[src/rtl/mac_sequencer.sv]
// Sequences an external registered multiply-add unit through one bias-seeded dot product per job.
// Define MAC_SEQUENCER_RELU_EN to clamp negative results to zero before they are presented.
module mac_sequencer #(
    parameter int DATA_W   = 8,
    parameter int ACC_W    = 24,
    parameter int MAX_TAPS = 25,
    parameter int CNT_W    = 5
) (
    input  logic              clock,
    input  logic              reset_n,
    input  logic              start,
    input  logic [CNT_W-1:0]  cfg_taps,
    input  logic [ACC_W-1:0]  cfg_bias,
    output logic              busy,
    input  logic              in_valid,
    output logic              in_ready,
    input  logic [DATA_W-1:0] in_a,
    input  logic [DATA_W-1:0] in_b,
    output logic              out_valid,
    input  logic              out_ready,
    output logic [ACC_W-1:0]  out_data,
    output logic [DATA_W-1:0] mult_dataa,
    output logic [DATA_W-1:0] mult_datab,
    output logic [ACC_W-1:0]  mult_sum,
    output logic              mult_aclr,
    input  logic [ACC_W-1:0]  mult_result
);

    typedef enum logic [1:0] {IDLE, ACCUM, DRAIN, HOLD} state_t;

    state_t             state_reg, state_next;
    logic [CNT_W-1:0]   taps_reg, count_reg, taps_clamped;
    logic [ACC_W-1:0]   bias_reg, out_data_reg, drain_value;
    logic               last_tap;

    assign last_tap  = (count_reg == taps_reg - CNT_W'(1));
    assign mult_aclr = ~reset_n;
    assign out_data  = out_data_reg;

    // A zero tap count still runs one tap; oversize requests saturate at the kernel size.
    always_comb begin
        taps_clamped = cfg_taps;
        if (cfg_taps == '0)
            taps_clamped = CNT_W'(1);
        else if (cfg_taps > CNT_W'(MAX_TAPS))
            taps_clamped = CNT_W'(MAX_TAPS);
    end

`ifdef MAC_SEQUENCER_RELU_EN
    assign drain_value = mult_result[ACC_W-1] ? '0 : mult_result;
`else
    assign drain_value = mult_result;
`endif

    always_ff @(posedge clock) begin
        if (!reset_n)
            state_reg <= IDLE;
        else
            state_reg <= state_next;
    end

    always_comb begin
        state_next = state_reg;
        case (state_reg)
            IDLE:    if (start) state_next = ACCUM;
            ACCUM:   if (in_valid && last_tap) state_next = DRAIN;
            DRAIN:   state_next = HOLD;
            HOLD:    if (out_ready) state_next = IDLE;
            default: state_next = IDLE;
        endcase
    end

    // The multiply-add unit updates every clock, so non-issue cycles feed back
    // its own result with a zero product to keep it steady.
    always_comb begin
        busy       = 1'b0;
        in_ready   = 1'b0;
        out_valid  = 1'b0;
        mult_dataa = '0;
        mult_datab = '0;
        mult_sum   = mult_result;
        if (!reset_n) begin
            mult_sum = '0;
        end else begin
            case (state_reg)
                ACCUM: begin
                    busy     = 1'b1;
                    in_ready = 1'b1;
                    if (in_valid) begin
                        mult_dataa = in_a;
                        mult_datab = in_b;
                        mult_sum   = (count_reg == '0) ? bias_reg : mult_result;
                    end
                end
                DRAIN: busy = 1'b1;
                HOLD: begin
                    busy      = 1'b1;
                    out_valid = 1'b1;
                end
                default: ;
            endcase
        end
    end

    always_ff @(posedge clock) begin
        if (!reset_n) begin
            taps_reg     <= '0;
            bias_reg     <= '0;
            count_reg    <= '0;
            out_data_reg <= '0;
        end else begin
            case (state_reg)
                IDLE: if (start) begin
                    taps_reg  <= taps_clamped;
                    bias_reg  <= cfg_bias;
                    count_reg <= '0;
                end
                ACCUM: if (in_valid) count_reg <= count_reg + CNT_W'(1);
                DRAIN: out_data_reg <= drain_value;
                default: ;
            endcase
        end
    end

endmodule

[config.mk]
export PLATFORM = ihp-sg13g2
export DESIGN_NAME = mac_sequencer
export DESIGN_NICKNAME = d
export VERILOG_FILES = /design/src/rtl/mac_sequencer.sv
export SDC_FILE = /design/constraint.sdc
export NUM_CORES = 1
export LEC_CHECK = 0
export BUFFER_PORTS_ARGS = -buffer_cell sg13g2_buf_2
export CAP_MARGIN = 10
export CELL_PAD_IN_SITES_DETAIL_PLACEMENT = 1
export CELL_PAD_IN_SITES_GLOBAL_PLACEMENT = 1
export CORE_MARGIN = 30
export CORE_UTILIZATION = 30
export CTS_CLUSTER_SIZE = 8
export DETAILED_ROUTE_END_ITERATION = 16
export GPL_TIMING_DRIVEN = 0
export PLACE_DENSITY = 0.64
export SYNTH_ARGS = -nofsm -noshare
export SYNTH_HDL_FRONTEND = slang
export SYNTH_SLANG_ARGS = --single-unit
[constraint.sdc]
create_clock -name clock -period 1.4 [get_ports clock]
set_input_delay 0.28 -clock clock [delete_from_list [all_inputs] [get_ports clock]]
set_output_delay 0.28 -clock clock [all_outputs]
set_load 0.05 [all_outputs]
# Word-level counts from Yosys, hierarchy flattened
# Cells that the tools add are included.
dict set report op_classes {
  add_sub_neg 2
  n_mul 0
  n_div 0
  n_lt_le_gt_ge 1
  eq_ne 8
  shift 0
  n_mux 25
  bitwise_logic 1
  n_reduce_logical 9
}
# cell n
set ops {}
lappend ops {{2-to-1 mux 24 bit} 4}
lappend ops {{2-to-1 mux 8 bit} 6}
lappend ops {{2-to-1 mux 5 bit} 4}
lappend ops {{logical NOT 5 bit} 2}
lappend ops {{case mux 5 bit (2 select lines)} 1}
lappend ops {{!= test 2 bit, second input constant} 4}
lappend ops {{case mux 2 bit (4 select lines)} 1}
lappend ops {{2-to-1 mux 1 bit} 6}
lappend ops {{2-to-1 mux 2 bit} 3}
lappend ops {{AND reduction 3 bit} 2}
lappend ops {{adder 5 x 1 -> 5 bit, second input constant} 1}
lappend ops {{== test 5 bit} 1}
lappend ops {{> comparator 5 bit, second input constant} 1}
lappend ops {{subtractor 5 x 1 -> 5 bit, second input constant} 1}
lappend ops {{== test 2 bit, second input constant} 2}
lappend ops {{OR reduction 3 bit} 1}
lappend ops {{== test 2 x 1 -> 1 bit, second input constant} 1}
lappend ops {{logical NOT 2 bit} 1}
lappend ops {{AND reduction 2 bit} 1}
lappend ops {{nonzero test 2 bit} 1}
lappend ops {{logical AND 1 bit} 1}
lappend ops {{NOT 1 bit} 1}
dict set report word_totals {
  register_bits 60
  latch_bits 0
  ramBits 0
  romBits 0
  word_cells 51
  n_memories 0
}

# Depth between registers and ports, before layout
# Gate-level depths: netlist (run 1).
dict set report logic_depth {
  depth_word 5
  mapped_depth 7
  depth_no_buf 5
}

# Worst setup path before layout (run 1)
# No wires, ideal clock.
dict set report synth_timing {
  path_type {in2out}
  start {input port in_valid}
  end {output port mult_sum[10]}
  t_arrival_ns 1.215
  t_required_ns 1.120
  setup_slack_ns -0.095
  path_stages 7
  n_path_buf 3
  cell_sequence {nand3b_1 buf_1 nor3_2 buf_2 buf_2 nand2_1 a21oi_1}
}
dict set report synth_via {
  elab_chain_cells 3
}
# item line_no
set synth_rtl {}
lappend synth_rtl {{start: declaration} 15} ;# input logic in_valid,
lappend synth_rtl {{2-to-1 mux 24 bit} 89} ;# if (in_valid) begin
lappend synth_rtl {{2-to-1 mux 24 bit} 85} ;# case (state_reg)
lappend synth_rtl {{2-to-1 mux 24 bit} 82} ;# if (!reset_n) begin
lappend synth_rtl {{end: declaration} 24} ;# output logic [ACC_W-1:0] mult_sum,
# Every way passes these cells.

# Worst setup path in the final report (run 1)
dict set report layout_timing {
  start {register state_reg[1]}
  end {output port mult_sum[9]}
}
dict set report layout_via {
  elab_chain_cells 3
}
# item line_no
set layout_rtl {}
lappend layout_rtl {{start: declaration} 31} ;# state_t state_reg, state_next;
lappend layout_rtl {{start signal: assignment} 59} ;# state_reg <= state_next;
lappend layout_rtl {{== test 2 x 1 -> 1 bit} 85}
lappend layout_rtl {{2-to-1 mux 24 bit} 85}
lappend layout_rtl {{2-to-1 mux 24 bit} 82}
# Every way passes these cells.

==> results of run 1 <==
## metal layers
metal,vias to the layer above,share of wire [%],global-route usage (%)
Metal3,49,47,11.88
Metal4,2,1.3,0.04448
Metal5,-,0.052,0
Metal2,1636,51,16.09
Metal1,1853,-,-
## logic make-up after synthesis
family	synth area share (%)
flops	49.69
xor+xnor	1.472
mux	0.6135
buf+inv	3.926
compound gates	12.64
other cells	0.1227
simple gates	31.53
## synthesized netlist by cell type
| cell type | instances |
|---|---|
| or4_1 | 1 |
| nor4_2 | 2 |
| nand3_1 | 3 |
| o21ai_1 | 3 |
| inv_1 | 7 |
| nor2b_1 | 1 |
| tiehi | 1 |
| and2_1 | 17 |
| buf_1 | 23 |
| dfrbpq_1 | 60 |
| or3_1 | 1 |
| nor4_1 | 10 |
| nand4_1 | 1 |
| a21oi_1 | 78 |
| and4_1 | 1 |
| xor2_1 | 3 |
| and3_1 | 2 |
| nand2b_1 | 54 |
| nor3_1 | 2 |
| nor3_2 | 1 |
| nor2_1 | 12 |
| xnor2_1 | 3 |
| mux2_1 | 2 |
| nand2_1 | 108 |
| buf_2 | 3 |
| nand3b_1 | 1 |
| a21o_1 | 1 |
| or2_1 | 4 |
## power breakdown
| part | internal, W | total [W] | switching, W |
|---|---|---|---|
| sequential | 0.00239 | 0.00241 | 0.0000223 |
| clock | 0.00171 | 0.00238 | 0.000668 |
| combinational | 0.000313 | 0.000663 | 0.000350 |
## critical path, stage by stage (launching register included)
cell and delay [ps]:
dfrbpq_2 180, nand3b_1 100, buf_2 110, nor3_2 120, buf_2 130, buf_8 100
buf_16 70, buf_16 70, nand2_2 60, a21oi_2 90, buf_8 120
## path summary, 6_finish.rpt
check,end,slack [ps]
setup / recovery,mult_sum[9],-320
hold / removal,bias_reg[8],160
setup reg to reg,bias_reg[22],120
hold reg to reg,bias_reg[0],300
## cell type report
cell class | count | area [um^2]
Clock inverter | 4 | 21.77
Fill cell | 1359 | 9582
Clock buffer | 17 | 749.3
Sequential cell | 60 | 2950
Tie cell | 60 | 435.5
Inverter | 7 | 38.10
Multi-Input combinational cell | 311 | 2967
Timing Repair Buffer | 187 | 2549
Buffer | 25 | 310.3
## timing repair
action / 4_1_cts / 5_1_grt
gates resized for setup: 137 / 40
setup buffers: 13 / 9
pin swaps: 20 / 32
setup endpoints to repair: 65 / 78
## per-stage QoR
step	TNS, ps	power, W	hold WS [ps]	instances
2_1_floorplan	0	0.002700	277.7	464
3_3_place_gp	-7997	0.002885	286.5	605
3_5_place_dp	-16720	0.002915	290.7	631
4_1_cts	-8935	0.005436	140.4	665
5_1_grt	-11590	0.005615	142.0	671
6_report	-8218	0.005454	159.5	671
==> impl_metrics.yaml, run 1 <==
sta:
  slew_viol_final: 0
  fin_crit_ps: 1721
  setup-violations-final: 40
  rsz0062_at_grt: "yes"
  fin_skew_ps: 6.340
  tightest_slew_ps: 307.4
  relSlewSlack_pct: 87.74
  fin_ws_ps: -320.5
  fin_crit_sh_pct: 122.9
  drv_fanout: 1
  fmax_ghz: 0.5812
  hold_violations: 0
min_path:
  hold_start: "cfg_bias[8]"
  min_path_type: "in2reg"
  min_path_cells: 3
floorplan:
  dieArea_um2: 40170
  taps: 0
  core-area_um2: 19600
  rows: 37
  start_util_pct: 30.17
  fp.dieH_um: 200.4
  boundaryPins: 142
  dieWidth_um: 200.4
final_layout:
  diodes: 0
  syn2layout_area_growth_pct: 69.42
  nNetsFinal: 743
  final_common_cell: "buf_2"
  fin_area_um2: 10020
  drive_gt1_share_pct: 37.11
  final_cell_mix: "107 x buf_2, 87 x nand2_1, 60 x tiehi, 54 x a21oi_1, 54 x dfrbpq_1"
  fin_util_pct: 51.12
detailed_routing:
  wl_metal2_um: 10840
  num_vias: 3540
  final_antenna_net_count: 0
  metal3WireLength_um: 9992
  route.detailed.drc: 0
  wl_um: 21110
  wl_per_cell_um: 31.46
  drtIter0Drc: 117
  metal4_length_um: 268
  dr.pass1.iters: 4
  via_per_inst: 5.276
placed_design:
  place_hpwl_um: 16900
  placed_area_um2: 7942
  place_ws_ps: -652.2
  numPortBuffers: 141
  globalplace.congestion: 0.5886
synth:
  synth-warning-count: 1
  yosysSeqAreaShare_pct: 49.69
  synth_area_leaders: "dfrbpq_1 50%, nand2_1 13%, a21oi_1 12%, nand2b_1 8.3%, buf_1 2.8%"
  netlist_area_um2: 5915
  yosys.cell_types.count: 28
  ys_seq_elements: 60
  yosys.area.top_type: "dfrbpq_1"
  yosysTopAreaCellShare_pct: 49.69
  syn_inst: 405
  syn_area_per_cell_um2: 14.60
pwr:
  peakVddDrop_mv: 9.890
  p_leak_nw: 628.5
  powerDensity_nw_per_um2: 544.3
global_route:
  antenna_found_initial: 0
  grt_max_degree: 17
  grt_pass1_wl_um: 29640
  overflow: 0
  grt_usage_pct: 6.899
  grt_pass1_vias: 3842
worst_setup_path:
  rr_startpoint: "state_reg[1]"
  worst_setup_path_start_kind: "flip-flop"
  r2r_cells: 10
  required_ps: 1120
  crit_type: "reg2out"
  end_kind: "primary output"
  crit_fanout: 8
  arrival_ps: 1440
  crit_start: "state_reg[1]"
clocking:
  cts_hold_buffers: 0
  insertion_delay_ps: 290
  clock-root-buffer: "buf_8"
  cts.sinks: 60
  htree_levels: 4
  cts_tree: "done"
  numCtsBuffers: 17
  cts.path.max_buffers: 2
  path_clk_slew_ps: 30
run_status:
  status: "complete, but fails checks"
  violations: "fanout limit, setup timing"
job:
  maxCapViolations: 0
Note: power is estimated with default switching activity, not from simulation.
==> run 2: changes to the inputs <==
--- a/config.mk
+++ b/config.mk
@@ -7,7 +7,7 @@
 export LEC_CHECK = 0
 export BUFFER_PORTS_ARGS = -buffer_cell sg13g2_buf_2
 export CAP_MARGIN = 10
-export CELL_PAD_IN_SITES_DETAIL_PLACEMENT = 1
+export CELL_PAD_IN_SITES_DETAIL_PLACEMENT = 0
 export CELL_PAD_IN_SITES_GLOBAL_PLACEMENT = 1
 export CORE_MARGIN = 30
 export CORE_UTILIZATION = 30
==> run 2 against run 1 <==
Routed wire length decreased by 6.3%. Die area unchanged. Largest power group unchanged. The flow still finishes with violations (fanout limit, setup timing). Non-clock buffer count is 2 lower. Sequential power hardly changed. Setup slack improved by 45 ps. Clock power about the same. Flip-flop and latch count is the same.
==> impl_metrics.yaml, run 2 (same netlist as run 1, synthesis figures left out) <==
worst_setup_path:
  cp_top_family: "buffers and inverters"
  r2r_cells: 5
  worst_setup_path_start_kind: "flip-flop"
  cpMaxStageDelayCell: "or4_1"
  reg2reg_slack_ps: 120
  end_kind: "primary output"
  rr_startpoint: "count_reg[4]"
  crit_fanout: 8
  arrival_ps: 1400
  path_cells: "or4_1 -> nor3_2 -> buf_2 -> buf_8 -> buf_16 -> buf_16 -> nand2_2 -> a21oi_2 -> buf_8"
  crit_buf_inv: 5
  cpPeakStageDelay_ps: 210
  r2r_end: "state_reg[0]"
  crit_type: "reg2out"
  required_ps: 1120
sta:
  fin_ws_ps: -275.9
  setup-violations-final: 38
  drv_fanout: 1
  fin_crit_sh_pct: 119.7
  tightest_slew_ps: 318.2
  fin_crit_ps: 1676
  relSlewSlack_pct: 87.31
  fmax_ghz: 0.5967
  rsz0062_at_grt: "yes"
  hold_violations: 0
  slew_viol_final: 0
  fin_skew_ps: 6.124
floorplan:
  dieWidth_um: 200.4
  taps: 0
  core-area_um2: 19600
  fp.dieH_um: 200.4
  boundaryPins: 142
  start_util_pct: 30.17
  rows: 37
  dieArea_um2: 40170
global_route:
  grt_max_degree: 17
  antenna_found_initial: 0
  overflow: 0
  grt_pass1_wl_um: 28000
  grt_pass1_vias: 3658
  grt_usage_pct: 6.544
detailed_routing:
  num_vias: 3404
  route.detailed.drc: 0
  drtIter0Drc: 99
  wl_metal2_um: 9746
  metal4_length_um: 314
  via_per_inst: 5.088
  dr.pass1.iters: 4
  final_antenna_net_count: 0
  highest_layer: "Metal4"
  metal3WireLength_um: 9724
  wl_um: 19790
  wl_per_cell_um: 29.57
pwr:
  peakVddDrop_mv: 6.677
  power_w: 0.005403
  p_leak_nw: 689.9
  powerDensity_nw_per_um2: 552.3
clocking:
  cts_hold_buffers: 0
  cts.sinks: 60
  insertion_delay_ps: 290
  path_clk_slew_ps: 30
  cts.path.max_buffers: 2
  htree_levels: 4
  numCtsBuffers: 17
  cts_tree: "done"
  clock-root-buffer: "buf_8"
final_layout:
  diodes: 0
  final_cell_mix: "112 x buf_2, 94 x nand2_1, 60 x tiehi"
  syn2layout_area_growth_pct: 65.37
  drive_gt1_share_pct: 35.87
  final_common_cell: "buf_2"
  fin_area_um2: 9781
  fin_util_pct: 49.90
  final_cells: 669
  nNetsFinal: 741
min_path:
  hold_start: "cfg_bias[5]"
  holdPathEnd: "bias_reg[5]"
  min_path_cells: 3
  min_path_type: "in2reg"
placed_design:
  globalplace.congestion: 0.5886
  place_ws_ps: -601.9
  numPortBuffers: 141
  dpl.cell_count: 631
  placed_area_um2: 7942
  place_hpwl_um: 16200
run_status:
  violations: "fanout limit, setup timing"
  status: "complete, but fails checks"
job:
  maxCapViolations: 0
[run 2: cell types whose count changed in the layout (fill, tap and decap cells not counted)]
cell | before | now
nand2_2 | 21 | 14
buf_2 | 107 | 112
nand2b_1 | 53 | 54
buf_16 | 23 | 19
buf_8 | 51 | 47
nand2b_2 | 1 | 0
buf_4 | 6 | 8
buf_1 | 42 | 41
nand2_1 | 87 | 94
[run 2: worst max-delay path by stage]
| stage | startpoint | endpoint | slack [ps] | cells past startpoint |
|---|---|---|---|---|
| floorplan | in_valid | mult_sum[10] | 30 | 7 |
| global placement | in_valid | mult_sum[4] | -310 | 9 |
| detailed placement | in_valid | mult_sum[12] | -600 | 11 |
| CTS | count_reg[3] | mult_sum[12] | -310 | 9 |
| global route | count_reg[3] | mult_sum[5] | -350 | 9 |
| finish | count_reg[3] | mult_sum[14] | -280 | 9 |
[run 2: power breakdown]
group	switching (W)	total (W)	internal, W
Sequential	0.0000212	0.00241	0.00239
Clock	0.000661	0.00238	0.00171
Combinational	0.000335	0.000620	0.000284
[run 2: layout make-up]
| cell class | count | area, um^2 |
|---|---|---|
| Sequential cell | 60 | 2950 |
| Multi-Input combinational cell | 311 | 2936 |
| Tie cell | 60 | 435.5 |
| Timing Repair Buffer | 184 | 2393 |
| Clock inverter | 4 | 21.77 |
| Fill cell | 1178 | 9821 |
| Inverter | 7 | 38.10 |
| Clock buffer | 17 | 749.3 |
| Buffer | 26 | 257.6 |
[run 2: worst reg2reg max path, delay by kind of cell, from the launching register on]
family	cells	stage delay, ps
AOI/OAI and AO/OA	1	160
and+or+nand+nor	3	470
DFF	1	220
xor gates and xnor gates	1	310
[run 2: timing repair]
action | CTS | global route
setup buffers | 13 | 5
gates resized for setup | 136 | 20
pin swaps | 18 | 21
setup endpoints to repair | 65 | 79
[run 2: per-stage QoR]
| step | setup TNS (ps) | hold WS, ps |
|---|---|---|
| CTS | -7531 | 135.1 |
| floorplan | 0 | 277.7 |
| global placement | -7997 | 286.5 |
| global route | -9671 | 137.3 |
| finish | -6751 | 157.9 |
| detailed placement | -15220 | 290.9 |
[run 2: routing by layer]
metal,up-vias,GRT usage (%)
Metal5,-,0
Metal4,0,0
Metal3,46,11.56
Metal2,1508,14.93
Metal1,1850,-
==> run 3: changes to the inputs <==
--- a/config.mk
+++ b/config.mk
@@ -14,7 +14,7 @@
 export CTS_CLUSTER_SIZE = 8
 export DETAILED_ROUTE_END_ITERATION = 16
 export GPL_TIMING_DRIVEN = 0
-export PLACE_DENSITY = 0.64
+export PLACE_DENSITY_LB_ADDON = 0.15
 export SYNTH_ARGS = -nofsm -noshare
 export SYNTH_HDL_FRONTEND = slang
 export SYNTH_SLANG_ARGS = --single-unit
==> run 3 against run 2 <==
The run still ends with fanout limit, setup timing unresolved. Die area unchanged. Clock power about the same. Routed wire length down 2.3%. Hold slack better by 2.2 ps. First-iteration DRC count up 5.1%. Non-clock buffer count unchanged. Sequential power about the same. Critical path type unchanged. Highest routed layer unchanged. Critical path depth up 1. Flip-flop and latch count unchanged. Cell count unchanged.
==> impl_metrics.yaml, run 3 (same netlist as run 1, synthesis figures left out) <==
sta:
  hold_violations: 0
  drv_fanout: 1
  rsz0062_at_grt: "yes"
  fin_skew_ps: 2.851
  setup-violations-final: 34
  hold_ws_ps: 160.1
  fmax_ghz: 0.5966
  relSlewSlack_pct: 85.63
  fin_crit_sh_pct: 119.7
  fin_crit_ps: 1676
  slew_viol_final: 0
  fin_ws_ps: -276.2
  tightest_slew_ps: 360.4
run_status:
  violations: "fanout limit, setup timing"
  status: "complete, but fails checks"
clocking:
  htree_levels: 4
  cts.path.max_buffers: 2
  path_clk_slew_ps: 30
  insertion_delay_ps: 290
  clock-root-buffer: "buf_8"
  cts_hold_buffers: 0
  numCtsBuffers: 17
  cts.sinks: 60
  cts_tree: "done"
floorplan:
  rows: 37
  dieArea_um2: 40170
  start_util_pct: 30.17
  dieWidth_um: 200.4
  boundaryPins: 142
  taps: 0
  core-area_um2: 19600
  fp.dieH_um: 200.4
worst_setup_path:
  path_cells: "nand3b_1 -> buf_2 -> nor3_2 -> buf_2 -> buf_8 -> buf_16 -> buf_16 -> nand2_2 -> a21oi_2 -> buf_8"
  arrival_ps: 1400
  crit_buf_inv: 6
  crit_fanout: 8
  end_kind: "primary output"
  required_ps: 1120
  cp_top_family: "buffers and inverters"
  crit_type: "reg2out"
  cpMaxStageDelayCell: "dfrbpq_2"
  cpPeakStageDelay_ps: 180
  worst_setup_path_start_kind: "flip-flop"
  reg2reg_slack_ps: 60
final_layout:
  drive_gt1_share_pct: 37.22
  final_common_cell: "buf_2"
  multi_input_area_um2: 2961
  nFillCells: 1170
  ff_latch_area_um2: 2950
  syn2layout_area_growth_pct: 66.81
  fin_util_pct: 50.33
  final_cell_mix: "113 x buf_2, 87 x nand2_1, 60 x tiehi"
  nNetsFinal: 741
  final_cells: 669
  diodes: 0
job:
  maxCapViolations: 0
detailed_routing:
  final_antenna_net_count: 0
  drtIter0Drc: 104
  wl_per_cell_um: 28.91
  dr.pass1.iters: 4
  via_per_inst: 5.048
  route.detailed.drc: 0
  wl_um: 19340
  num_vias: 3377
global_route:
  antenna_found_initial: 0
  grt_pass1_wl_um: 27530
  grt_pass1_vias: 3663
  grt_max_degree: 17
  overflow: 0
  grt_usage_pct: 6.399
pwr:
  p_leak_nw: 686.7
  powerDensity_nw_per_um2: 547.8
  peakVddDrop_mv: 20.24
placed_design:
  globalplace.congestion: 0.5883
  dpl.cell_count: 631
  place_ws_ps: -612.4
  numPortBuffers: 141
  place_hpwl_um: 15600
min_path:
  min_path_type: "in2reg"
==> run 3: changes by cell type in the layout (fill, tap and decap cells not counted), moves of 2 or more <==
cell / before / now
buf_4: 8 / 4
and2_2: 4 / 6
buf_8: 47 / 50
nand2_1: 94 / 87
and2_1: 13 / 11
nand2_2: 14 / 21
==> run 3: routing by layer <==
| metal | up-vias | routed length (um) | part of all wire [%] | global-route usage (%) |
|---|---|---|---|---|
| Metal5 | - | 0 | 0 | 0 |
| Metal4 | 0 | 157 | 0.81 | 0 |
| Metal3 | 19 | 9502 | 49 | 11.19 |
| Metal2 | 1509 | 9678 | 50 | 14.74 |
| Metal1 | 1849 | - | - | - |
==> run 3: final timing paths <==
check                                  start  cells past startpoint            to
worst max register to register  state_reg[1]                      8  out_data[16]
worst min register to register   bias_reg[4]                      2   bias_reg[4]
worst max-delay path            state_reg[1]                     10  mult_sum[16]
worst min-delay path            cfg_bias[11]                      3  bias_reg[11]
==> run 3: repair_timing <==
action,in CTS,in global routing
setup buffers,15,3
setup endpoints to repair,66,80
cloned,0,0
gates resized for setup,150,18
pin swaps,38,16
hold endpoints to repair,0,0
==> run 3: layout make-up <==
cell class | instances | area share [%]
multi-input cells | 311 | 30.01
flip-flops and latches | 60 | 29.90
repair buffers | 184 | 24.62
clock buffers | 17 | 7.595
tie cells | 60 | 4.413
plain buffers | 26 | 2.850
inverters | 7 | 0.3862
clock inverters | 4 | 0.2207
==> run 3: through the flow <==
stage               instance area [um^2]  setup TNS [ps]  total power, W
CTS                                 9772           -8081        0.005451
floorplan                           6474               0        0.002700
global placement                    7753           -8166        0.002882
finish                              9867           -7159        0.005405
global route                        9867          -11230        0.005580
detailed placement                  7942          -17260        0.002907
==> run 3: power breakdown <==
part	total [W]	internal [W]	switching [W]
clock network	0.00237	0.00171	0.000657
logic	0.000627	0.000294	0.000332
registers	0.00241	0.00239	0.0000214
==> run 3: worst reg2reg max path, stage delays in order (launching register included) <==
cell	delay [ps]
dfrbpq_2	190
buf_1	140
nor2b_2	180
buf_1	140
buf_2	150
buf_1	130
buf_4	150
nand2_1	70
a21oi_1	70
